File: config.mk
export PLATFORM = ihp-sg13g2
export DESIGN_NAME = e203_exu_bjp_resolve
export DESIGN_NICKNAME = d
export VERILOG_FILES = /design/src/rtl/e203_exu_bjp_resolve.sv
export SDC_FILE = /design/constraint.sdc
export NUM_CORES = 1
export LEC_CHECK = 0
export ABC_AREA = 1
export BUFFER_PORTS_ARGS = -buffer_cell sg13g2_buf_2
export CAP_MARGIN = 10
export CORE_MARGIN = 25
export CORE_UTILIZATION = 25
export CTS_CLUSTER_DIAMETER = 80
export DETAILED_ROUTE_END_ITERATION = 10
export PLACE_DENSITY_LB_ADDON = 0.15
export SLEW_MARGIN = 20
export SYNTH_ARGS = -nofsm -noshare
export SYNTH_HDL_FRONTEND = slang
export SYNTH_SLANG_ARGS = --single-unit
File: constraint.sdc
create_clock -name clk -period 6.09 [get_ports clk]
set_input_delay 0.9135 -clock clk [delete_from_list [all_inputs] [get_ports clk]]
set_output_delay 0.9135 -clock clk [all_outputs]
set_load 0.02 [all_outputs]
File: src/rtl/e203_exu_bjp_resolve.sv
// rtl/e203_exu_bjp_resolve.sv - EXU branch/jump resolve, IFU redirect and perf counters
//
// Purpose: checks the IFU static prediction of each executed branch/jump
// against its real outcome, computes the correct next PC and holds a flush
// request towards the IFU until it is acknowledged. Also counts resolved and
// mispredicted branches with saturating counters.
//
// Ports:
//   clk, rst_n            clock, asynchronous active-low reset
//   bjp_i_*               resolved branch offer (valid/ready handshake)
//   excp_kill             higher-priority pipeline flush
//   res_valid/res_mispred one-cycle resolve pulse and its mispredict flag
//   flush_req/flush_pc    redirect request to the IFU, flush_ack accepts it
//   cnt_clr               synchronous clear of both counters
//   bjp_cnt/mispred_cnt   accepted / mispredicted branch counters
module e203_exu_bjp_resolve #(
  parameter int PC_SIZE = 32,
  parameter int XLEN    = 32,
  parameter int CNT_W   = 32
) (
  input  logic               clk,
  input  logic               rst_n,
  input  logic               bjp_i_valid,
  output logic               bjp_i_ready,
  input  logic [PC_SIZE-1:0] bjp_i_pc,
  input  logic [XLEN-1:0]    bjp_i_imm,
  input  logic               bjp_i_rv32,
  input  logic               bjp_i_jal,
  input  logic               bjp_i_jalr,
  input  logic               bjp_i_bxx,
  input  logic               bjp_i_cmp_res,
  input  logic [XLEN-1:0]    bjp_i_rs1,
  input  logic               bjp_i_prdt_taken,
  input  logic [PC_SIZE-1:0] bjp_i_prdt_pc,
  input  logic               excp_kill,
  output logic               res_valid,
  output logic               res_mispred,
  output logic               flush_req,
  output logic [PC_SIZE-1:0] flush_pc,
  input  logic               flush_ack,
  input  logic               cnt_clr,
  output logic [CNT_W-1:0]   bjp_cnt,
  output logic [CNT_W-1:0]   mispred_cnt
);

  localparam logic [0:0] IDLE  = 1'b0;
  localparam logic [0:0] FLUSH = 1'b1;

  logic [0:0]         state;
  logic               accept;
  logic [PC_SIZE-1:0] seq_pc;
  logic [PC_SIZE-1:0] br_tgt;
  logic [XLEN-1:0]    jalr_sum;
  logic [PC_SIZE-1:0] jalr_tgt;
  logic               mispred;
  logic [PC_SIZE-1:0] cor_pc;

  assign bjp_i_ready = (state == IDLE) & ~excp_kill;
  assign accept      = bjp_i_valid & bjp_i_ready;
  // The request is exactly the FLUSH state, so it is stable until ack/kill.
  assign flush_req   = (state == FLUSH);

  assign seq_pc   = bjp_i_pc + (bjp_i_rv32 ? PC_SIZE'(4) : PC_SIZE'(2));
  assign br_tgt   = bjp_i_pc + bjp_i_imm[PC_SIZE-1:0];
  assign jalr_sum = bjp_i_rs1 + bjp_i_imm;
  assign jalr_tgt = {jalr_sum[PC_SIZE-1:1], 1'b0};

  // JAL target is fully known at fetch, so it can never be mispredicted.
  // JALR is checked against the real target because the IFU may have used a
  // stale base register.
  always_comb begin
    mispred = 1'b0;
    cor_pc  = seq_pc;
    if (bjp_i_jalr) begin
      mispred = ~bjp_i_prdt_taken | (bjp_i_prdt_pc != jalr_tgt);
      cor_pc  = jalr_tgt;
    end else if (bjp_i_bxx) begin
      mispred = (bjp_i_prdt_taken != bjp_i_cmp_res);
      cor_pc  = bjp_i_cmp_res ? br_tgt : seq_pc;
    end
  end

  always_ff @(posedge clk or negedge rst_n) begin
    if (!rst_n) begin
      state       <= IDLE;
      flush_pc    <= '0;
      res_valid   <= 1'b0;
      res_mispred <= 1'b0;
    end else begin
      res_valid   <= accept;
      res_mispred <= accept & mispred;
      if (state == FLUSH) begin
        // Kill and ack both end the redirect; kill simply drops it.
        if (excp_kill | flush_ack) state <= IDLE;
      end else if (accept & mispred) begin
        state    <= FLUSH;
        flush_pc <= cor_pc;
      end
    end
  end

  always_ff @(posedge clk or negedge rst_n) begin
    if (!rst_n) begin
      bjp_cnt     <= '0;
      mispred_cnt <= '0;
    end else if (cnt_clr) begin
      bjp_cnt     <= '0;
      mispred_cnt <= '0;
    end else begin
      if (accept & ~&bjp_cnt)               bjp_cnt     <= bjp_cnt + CNT_W'(1);
      if (accept & mispred & ~&mispred_cnt) mispred_cnt <= mispred_cnt + CNT_W'(1);
    end
  end

endmodule
==> run_results.csv, run 1 <==
group,metric,value,unit
global_routing,overflow,0,
yosys,synthesis.area,0.0168,mm^2
clocking,clock-sinks,99,
status,status,"complete, but fails checks",
yosys,syn_inst,1485,
place,hpwl,39800,um
die,row_count,68,
global_routing,grt_start_max_net_pins,17,
clocking,h-tree-depth,4,
place,io_buffers,238,
worst_setup_path,cp.arrival,4.96,ns
place,dpl_cell_area,0.0188,mm^2
die,nWellTaps,0,
worst_setup_path,crit_top_cell,"nand2_1",
yosys,yosysSeqAreaShare,28.9,%
global_routing,antenna_found_initial,0,
detailed_routing,avgRoutedWirePerCell,26.0,um
clocking,clk_pin_slew,0.03,ns
yosys,syn-num-nets,1625,
die,coreArea,0.0664,mm^2
clocking,cts_tree,"built",
layout,fillerInstances,4746,
power_and_ir_drop,vdd_drop_max,1.79,mV
flow_run,cap_violations,0,
place,dp_slack,0.895,ns
die,die-area,0.0955,mm^2
sta,worst_slack,1.31,ns
place,dp.cells,1748,
detailed_routing,drtPass1Iterations,6,
sta,skew,0.00697,ns
layout,finalInstanceArea,0.0196,mm^2
clocking,cts_resized,0,
clocking,insertion_delay,0.30,ns
die,die_y,309,um
yosys,syn_area_per_cell,11.3,um^2
sta,fin_worst_hold_slack,0.285,ns
detailed_routing,vias,9584,
yosys,synthDistinctLibCells,37,
clocking,hold_buffers,0,
die,start_util,25.3,%
worst_setup_path,worstSetupPathType,"primary input to register",
sta,layout_min_cycle_time,4.78,ns
power_and_ir_drop,p_leak,2980,nW
global_routing,grt_usage,6.30,%
clocking,cts_root_buf,"buf_8",
clocking,cts_buffers,17,
power_and_ir_drop,powerDensity,101,mW/mm^2
place,gp_congestion,0.552,
sta,drv_fanout,1,
global_routing,grt_pass1_vias,9953,
sta,relSlewSlack,86.9,%
die,boundaryPins,240,
layout,area_delta_synth_final,16.8,%
sta,hold_violations,0,
power_and_ir_drop,total_power,1.98,mW
sta,slew_violations,0,
detailed_routing,via_per_inst,5.39,
sta,fin_tns_setup,0,ns
worst_setup_path,path_max_fanout,8,
global_routing,grt_pass1_wl,68500,um
sta,grt_setup_unrepaired,"no",
sta,max_freq,209,MHz
sta,worst_pin_slew,0.328,ns
sta,min_period_over_period,78.5,%
layout,utilization,29.5,%
sta,setup_viol,0,
layout,diodes,0,
worst_setup_path,crit_slowest_cell,"nand3_1",
worst_hold_path,hold_path.class,"register to register",
yosys,yosys_warnings,1,
worst_setup_path,cpPeakStageDelay,0.33,ns
status,violations,"max-fanout violations",
clocking,clk_path_buf_depth,2,
yosys,synth_seq_cells,99,
layout,fin_nets,1907,
layout,drive_gt1_share,23.4,%
detailed_routing,drt_iter0_drc,323,
layout,final_cells,1778,
worst_setup_path,crit_required,6.27,ns
worst_setup_path,cp-end-kind,"register",
detailed_routing,antenna_left,0,
die,die_w,309,um
detailed_routing,routed_wl,46200,um
worst_setup_path,startpoint_type,"primary input",
yosys,yosys_most_used_dff,"dfrbpq_1",
clocking,post-cts-setup-buffers,0,
detailed_routing,remaining_drc_errors,0,
## report_power, final
group | switching (mW) | internal (mW) | total [mW]
registers | 0.0259 | 0.943 | 0.969
clock network | 0.211 | 0.400 | 0.614
logic | 0.247 | 0.152 | 0.399
total | 0.484 | 1.50 | 1.98
## registers in the layout, indices dropped and copies added, names as in the netlist
signal       cells
bjp_cnt         32
flush_pc        32
mispred_cnt     32
flush_req        1
res_mispred      1
res_valid        1
## cell usage in the layout, fill, tap and decap left out, drive strengths merged
cell type  netlist  layout
a221oi           2       2
xor2            16      16
a22oi           13      13
a21oi           90      90
xnor2           30      30
nand4           13      13
nor3            70      70
nand3b          13      13
buf             37     318
o21ai           71      71
nor4             3       3
and3             1       1
nand2          402     402
nor2b           35      35
dfrbpq          99      99
nand2b          34      34
inv            228     241
nand3          104     104
or2             13      13
and2             4       4
nor2           200     200
a21o             6       6
## metal layers
layer	GRT usage, %	wire length, um	vias to the layer above
Metal3	11.3	22600	82
Metal5	0	0	-
Metal2	14.2	23100	4178
Metal1	-	-	5324
Metal4	0	462	0
## path summary, 6_finish.rpt
path,from,end,cells past startpoint,slack [ns]
worst min-delay path,flush_pc[17],flush_pc[17],2,0.28
worst max-delay path,bjp_i_imm[0],mispred_cnt[29],43,1.31
max in group asynchronous,rst_n,flush_pc[25],6,4.03
worst max register to register,mispred_cnt[0],mispred_cnt[29],54,2.13
min in group asynchronous,rst_n,bjp_cnt[10],1,0.82
worst min register to register,flush_pc[17],flush_pc[17],2,0.28
## kinds of logic after synthesis
| kind of cell | count (synthesis) | share of synthesized area [%] |
|---|---|---|
| DFF | 99 | 28.9 |
| buffers and inverters | 266 | 11.9 |
| and+or+nand+nor | 892 | 45.0 |
| xor gates and xnor gates | 46 | 3.98 |
| AOI/OAI and AO/OA | 182 | 10.2 |
## Yosys cell counts, types with 3 or more instances
cell / count / area (um^2)
nor2_2: 14 / 152
a21oi_1: 88 / 798
nor2_1: 186 / 1350
dfrbpq_1: 99 / 4850
inv_1: 199 / 1080
a22oi_1: 13 / 141
or2_1: 9 / 81.6
or2_2: 4 / 43.5
inv_2: 10 / 72.6
nand3b_1: 13 / 165
nor2b_1: 31 / 281
xnor2_1: 30 / 435
buf_4: 5 / 72.6
nor4_1: 3 / 32.7
nor2b_2: 4 / 50.8
and2_1: 4 / 36.3
nand3_1: 104 / 943
o21ai_1: 71 / 644
nand2b_1: 32 / 290
a21o_1: 6 / 76.2
nor3_1: 68 / 617
nand2_1: 300 / 2180
buf_8: 16 / 377
inv_4: 18 / 196
xor2_1: 16 / 232
nand2_2: 102 / 1110
buf_1: 13 / 94.3
nand4_1: 13 / 142
## critical path: cells and delay by family
family                 cells  cell delay [ns]
AND/OR/NAND/NOR           38             3.36
buffers and inverters      4             0.59
AO/OA/AOI/OAI              1             0.09
## layout make-up
cell class / count / area (um^2) / area share (%)
Clock inverter: 13 / 70.8 / 0.361
Timing Repair Buffer: 301 / 2620 / 13.4
Clock buffer: 17 / 749 / 3.82
Inverter: 228 / 1370 / 6.99
Sequential cell: 99 / 4850 / 24.8
Multi-Input combinational cell: 1120 / 9930 / 50.7
(Power assumes the default switching activity.)
==> run 2, diff against run 1 <==
ABC_AREA = 0   (was 1)
clock period = 4.22 ns   (was 6.09 ns; I/O delays follow)
==> run_results.csv, run 2 <==
group,metric,value,unit
status,status,"complete, but fails checks",
status,violations,"max-fanout violations",
layout,fin_nets,1713,
global_routing,grt_start_max_net_pins,17,
global_routing,grt_pass1_vias,9721,
sta,worst_slack,0.572,ns
global_routing,antenna_found_initial,0,
die,die-area,0.0974,mm^2
sta,min_period_over_period,86.5,%
die,nWellTaps,0,
yosys,synth_simple_gate_area_share,29.1,%
power_and_ir_drop,p_leak,3000,nW
power_and_ir_drop,intPower,2.31,mW
sta,max_freq,274,MHz
yosys,syn_area_per_cell,13.2,um^2
clocking,clock-sinks,99,
worst_setup_path,worstSetupPathType,"primary input to register",
worst_setup_path,cp-startpoint,"bjp_i_rs1[0]",
worst_setup_path,path_max_fanout,5,
worst_setup_path,cp.arrival,3.83,ns
power_and_ir_drop,netSwitchingFraction,25.2,%
detailed_routing,drt_iter0_drc,420,
layout,final_cells,1584,
detailed_routing,antenna_left,0,
worst_hold_path,hp-start,"flush_pc[28]",
detailed_routing,drtPass1Iterations,5,
yosys,synthDistinctLibCells,38,
yosys,synth_mux_area_share,5.92,%
layout,final_common_cell,"buf_2",
die,start_util,25.6,%
global_routing,overflow,0,
layout,diodes,0,
worst_setup_path,cpLargestDelayFamily,"simple AND/OR/NAND/NOR gates",
clocking,clk_path_buf_depth,2,
yosys,yosys_most_used_dff,"dfrbpq_1",
clocking,h-tree-depth,4,
power_and_ir_drop,clock_power_share,28.9,%
place,hpwl,41100,um
worst_setup_path,cp.buffers_inverters,9,
place,gp_congestion,0.563,
detailed_routing,avgRoutedWirePerCell,30.2,um
clocking,cts_buffers,17,
clocking,cts_tree,"built",
flow_run,cap_violations,0,
sta,hold_violations,0,
place,dp.cells,1554,
yosys,yosysSeqAreaShare,28.3,%
power_and_ir_drop,vdd_drop_max,4.28,mV
yosys,synthXorXnorAreaFrac,15.0,%
sta,layout_min_cycle_time,3.65,ns
worst_setup_path,crit_slowest_cell,"or4_1",
worst_setup_path,startpoint_type,"primary input",
clocking,post-cts-setup-buffers,0,
power_and_ir_drop,seqPwrFrac,47.1,%
global_routing,grt_usage,6.32,%
layout,utilization,30.1,%
yosys,syn-num-nets,1444,
place,io_buffers,238,
layout,area_delta_synth_final,17.9,%
detailed_routing,via_per_inst,5.95,
yosys,synth_most_common_cell,"nor2_1",
yosys,synth_comb_area_leader,"simple AND/OR/NAND/NOR gates",
layout,drive_gt1_share,18.0,%
yosys,synth_seq_cells,99,
sta,slew_violations,0,
detailed_routing,remaining_drc_errors,0,
sta,relSlewSlack,88.1,%
yosys,synth_top_area_cell,"dfrbpq_1",
sta,grt_setup_unrepaired,"no",
clocking,clk_pin_slew,0.03,ns
die,die_w,312,um
yosys,synth_area_leaders,"dfrbpq_1 28%, xnor2_1 9.8%, nor2_1 5.9%, mux2_1 5.9%, o21ai_1 5.8%",
yosys,syn_inst,1304,
clocking,hold_buffers,0,
detailed_routing,vias,9425,
sta,drv_fanout,1,
yosys,synthesis.area,0.0172,mm^2
die,boundaryPins,240,
yosys,synth_top_area_share,28.3,%
die,coreArea,0.0671,mm^2
power_and_ir_drop,pwr-share-comb,24.0,%
die,die_y,312,um
power_and_ir_drop,total_power,3.09,mW
sta,fin_worst_hold_slack,0.295,ns
layout,top_regs,"bjp_cnt x32, flush_pc x32, mispred_cnt x32",
worst_setup_path,crit_top_cell,"buf_2",
sta,skew,0.00389,ns
place,dp_slack,0.147,ns
clocking,cts_root_buf,"buf_8",
yosys,netlist_top_cells_count,"140 x nor2_1, 116 x xnor2_1, 110 x o21ai_1",
global_routing,grt_pass1_wl,70500,um
worst_setup_path,rr_startpoint,"mispred_cnt[2]",
layout,finalInstanceArea,0.0202,mm^2
power_and_ir_drop,p_sw,778,uW
place,dpl_cell_area,0.0194,mm^2
power_and_ir_drop,powerDensity,153,mW/mm^2
clocking,insertion_delay,0.30,ns
die,row_count,68,
layout,final_cell_mix,"246 x buf_2, 140 x nor2_1, 116 x xnor2_1, 110 x o21ai_1, 107 x nand2_1",
worst_setup_path,cp-end-kind,"register",
yosys,yosys_warnings,1,
sta,worst_pin_slew,0.297,ns
worst_setup_path,crit_required,4.41,ns
yosys,synth_compound_area_share,14.2,%
sta,setup_viol,0,
sta,fin_tns_setup,0,ns
detailed_routing,routed_wl,47900,um
worst_hold_path,hold_path.class,"register to register",
clocking,cts_resized,0,
worst_setup_path,cpPeakStageDelay,0.26,ns
run 2: changes by cell type in the layout (fill, tap and decap cells not counted), sizes merged, moves of 21 or more:
| cell | previous run | this run |
|---|---|---|
| mux2 | 0 | 56 |
| nand2b | 34 | 12 |
| nand3 | 104 | 76 |
| buf | 318 | 375 |
| nand2 | 402 | 108 |
| o21ai | 71 | 110 |
| and2 | 4 | 34 |
| xnor2 | 30 | 116 |
| nor3 | 70 | 47 |
| a221oi | 2 | 23 |
| xor2 | 16 | 61 |
| inv | 241 | 71 |
| nor2 | 200 | 142 |
run 2: cell type report:
cell class / count / area [um^2]
Clock buffer: 17 / 749
Clock inverter: 13 / 70.8
Fill cell: 4677 / 46900
Inverter: 58 / 316
Multi-Input combinational cell: 1039 / 11000
Sequential cell: 99 / 4850
Timing Repair Buffer: 358 / 3230
run 2: kinds of logic after synthesis:
kind of cell | Yosys count
and+or+nand+nor | 563
muxes | 56
AOI/OAI and AO/OA | 243
buffers and inverters | 166
DFF | 99
xor gates and xnor gates | 177
run 2: worst register-to-register path, delay by kind of cell (launching register included):
| kind | cells | stage delay [ns] |
|---|---|---|
| AND/OR/NAND/NOR | 15 | 2.49 |
| buffers and inverters | 2 | 0.37 |
| flip-flops | 1 | 0.22 |
| multiplexers | 1 | 0.14 |
run 2: power by group through the flow:
stage / logic [mW] / registers [mW] / clock network, mW
5_1_grt: 0.826 / 1.47 / 0.956
2_1_floorplan: 0.417 / 1.51 / 0
3_3_place_gp: 0.750 / 1.47 / 0
4_1_cts: 0.754 / 1.46 / 0.922
3_5_place_dp: 0.753 / 1.47 / 0
6_report: 0.741 / 1.46 / 0.892
run 2: final timing paths:
path | to | slack, ns | cells after the start
min in group asynchronous | mispred_cnt[31] | 0.56 | 1
hold / removal | flush_pc[28] | 0.30 | 2
hold reg to reg | flush_pc[28] | 0.30 | 2
max in group asynchronous | flush_pc[6] | 2.66 | 5
setup / recovery | flush_pc[31] | 0.57 | 25
setup reg to reg | mispred_cnt[12] | 0.89 | 18
run 2: per-layer routing:
metal	GRT usage [%]	vias up	routed length (um)
Metal3	11.5	108	23800
Metal1	-	5080	-
Metal5	0	-	9
Metal2	13.9	4235	23600
Metal4	0	2	505
==> run 3, diff against run 2 <==
BUFFER_PORTS_ARGS = not set   (was -buffer_cell sg13g2_buf_2)
DONT_BUFFER_PORTS = 1   (was not set)
MAX_ROUTING_LAYER = Metal4   (was not set)
==> run_results.csv, run 3 (synthesis gave the netlist of run 2 again) <==
group,metric,value,unit
clocking,clk_path_buf_depth,2,
power_and_ir_drop,powerDensity,167,mW/mm^2
clocking,cts_buffers,17,
layout,area_delta_synth_final,2.02,%
layout,diodes,0,
place,io_buffers,0,
clocking,clk_pin_slew,0.03,ns
layout,final_cell_mix,"140 x nor2_1, 116 x xnor2_1, 110 x o21ai_1, 107 x nand2_1, 99 x dfrbpq_1",
worst_hold_path,hold_path.class,"register to register",
die,die_w,312,um
detailed_routing,via_per_inst,6.75,
worst_setup_path,crit_top_cell,"buf_1",
status,violations,"max-fanout violations",
detailed_routing,vias,8576,
clocking,clock-sinks,99,
worst_setup_path,crit_slowest_cell,"nand4_1",
die,start_util,25.6,%
clocking,cts_root_buf,"buf_8",
worst_setup_path,ff2ff_path_depth,18,
layout,fin_nets,1399,
flow_run,cap_violations,0,
global_routing,grt_start_max_net_pins,100,
place,gp_congestion,0.673,
sta,drv_fanout,1,
worst_setup_path,cp.arrival,3.85,ns
global_routing,grt_pass1_wl,68300,um
sta,min_period_over_period,86.9,%
die,die-area,0.0974,mm^2
place,dpl_cell_area,0.0167,mm^2
layout,top_regs,"bjp_cnt x32, flush_pc x32, mispred_cnt x32",
sta,worst_pin_slew,0.486,ns
global_routing,grt_usage,8.58,%
layout,finalInstanceArea,0.0175,mm^2
worst_hold_path,hold-path-cell-count,2,
detailed_routing,drtPass1Iterations,4,
sta,layout_min_cycle_time,3.67,ns
layout,multi_input_area,0.0110,mm^2
status,status,"complete, but fails checks",
sta,skew,0.00381,ns
layout,final_common_cell,"nor2_1",
clocking,post-cts-setup-buffers,0,
worst_setup_path,crit_required,4.40,ns
global_routing,overflow,0,
die,nWellTaps,0,
worst_setup_path,worstSetupPathType,"primary input to register",
layout,drive_gt1_share,3.23,%
power_and_ir_drop,vdd_drop_max,3.39,mV
sta,setup_viol,0,
die,coreArea,0.0671,mm^2
worst_setup_path,startpoint_type,"primary input",
layout,fillerInstances,4662,
detailed_routing,drt_iter0_drc,418,
clocking,h-tree-depth,4,
layout,utilization,26.1,%
layout,seqCellArea,0.00485,mm^2
die,boundaryPins,240,
global_routing,grt_pass1_vias,8717,
power_and_ir_drop,p_leak,3160,nW
global_routing,antenna_found_initial,0,
worst_setup_path,cp-end-kind,"register",
clocking,cts_tree,"built",
sta,max_freq,273,MHz
detailed_routing,routed_wl,47400,um
sta,grt_setup_unrepaired,"no",
sta,slew_violations,0,
die,row_count,68,
worst_setup_path,cpPeakStageDelay,0.26,ns
place,hpwl,38300,um
clocking,hold_buffers,0,
clocking,cts_resized,0,
sta,relSlewSlack,80.6,%
die,die_y,312,um
worst_setup_path,cp_cell_sequence,"nand3_1 > a221oi_1 > buf_1 > o21ai_1 > a21o_2 > o21ai_1 > buf_1 > nand2_1 > xnor2_1 > xnor2_1 > nor4_1 > nand4_1 > nor4_1 > buf_1 > nand4_1 > nor4_2 > buf_2 > and4_1 > nand2b_2 > buf_8 > buf_2 > mux2_1",
detailed_routing,remaining_drc_errors,0,
detailed_routing,avgRoutedWirePerCell,37.3,um
sta,hold_violations,0,
sta,fin_tns_setup,0,ns
worst_setup_path,path_max_fanout,8,
clocking,insertion_delay,0.30,ns
detailed_routing,antenna_left,0,
-- run 3: changes by cell type in the layout (fill, tap and decap cells not counted) --
cell / delta
buf_2: -242
buf_1: -70
buf_8: -2
buf_16: +1
buf_4: -1
-- run 3: report_power, final --
part           switching (mW)  total [mW]  internal, mW
clock                   0.332       0.912         0.577
combinational           0.226       0.453         0.227
sequential              0.143        1.55          1.41
total                   0.701        2.92          2.21
-- run 3: area by class of cell --
class	instances	area share (%)
Multi-Input combinational cell	1039	62.9
Timing Repair Buffer	44	2.90
Clock buffer	17	4.28
Clock inverter	13	0.404
Inverter	58	1.80
Sequential cell	99	27.7
-- run 3: final timing paths --
path / end / start / slack [ns]
hold / removal: flush_pc[28] / flush_pc[28] / 0.38
hold reg to reg: flush_pc[28] / flush_pc[28] / 0.38
max in group asynchronous: flush_pc[16] / rst_n / 3.72
min in group asynchronous: bjp_cnt[29] / rst_n / 0.45
setup reg to reg: mispred_cnt[4] / mispred_cnt[1] / 0.85
setup / recovery: flush_pc[7] / bjp_i_rs1[0] / 0.55
-- run 3: worst max-delay path, delay by kind of cell --
| family | cells | cell delay, ns |
|---|---|---|
| simple gates | 9 | 1.37 |
| buf+inv | 6 | 0.78 |
| compound gates | 4 | 0.62 |
| xor+xnor | 2 | 0.29 |
| mux | 1 | 0.15 |
-- run 3: layer usage --
metal	part of all wire (%)	up-vias	track usage [%]	wire, um
Metal2	49	4007	13.9	23100
Metal5	0	-	-	0
Metal3	49	130	11.2	23400
Metal1	-	4439	-	-
Metal4	1.8	0	0.0435	847
-- run 3: per-stage QoR --
stage	setup WS (ns)	instances	hold WS [ns]	power [mW]
2_1_floorplan	0.976	1304	0.331	1.92
3_3_place_gp	0.134	1240	0.375	2.03
3_5_place_dp	0.135	1240	0.379	2.03
4_1_cts	0.446	1270	0.386	2.96
5_1_grt	0.230	1270	0.404	3.05
6_report	0.552	1270	0.384	2.92
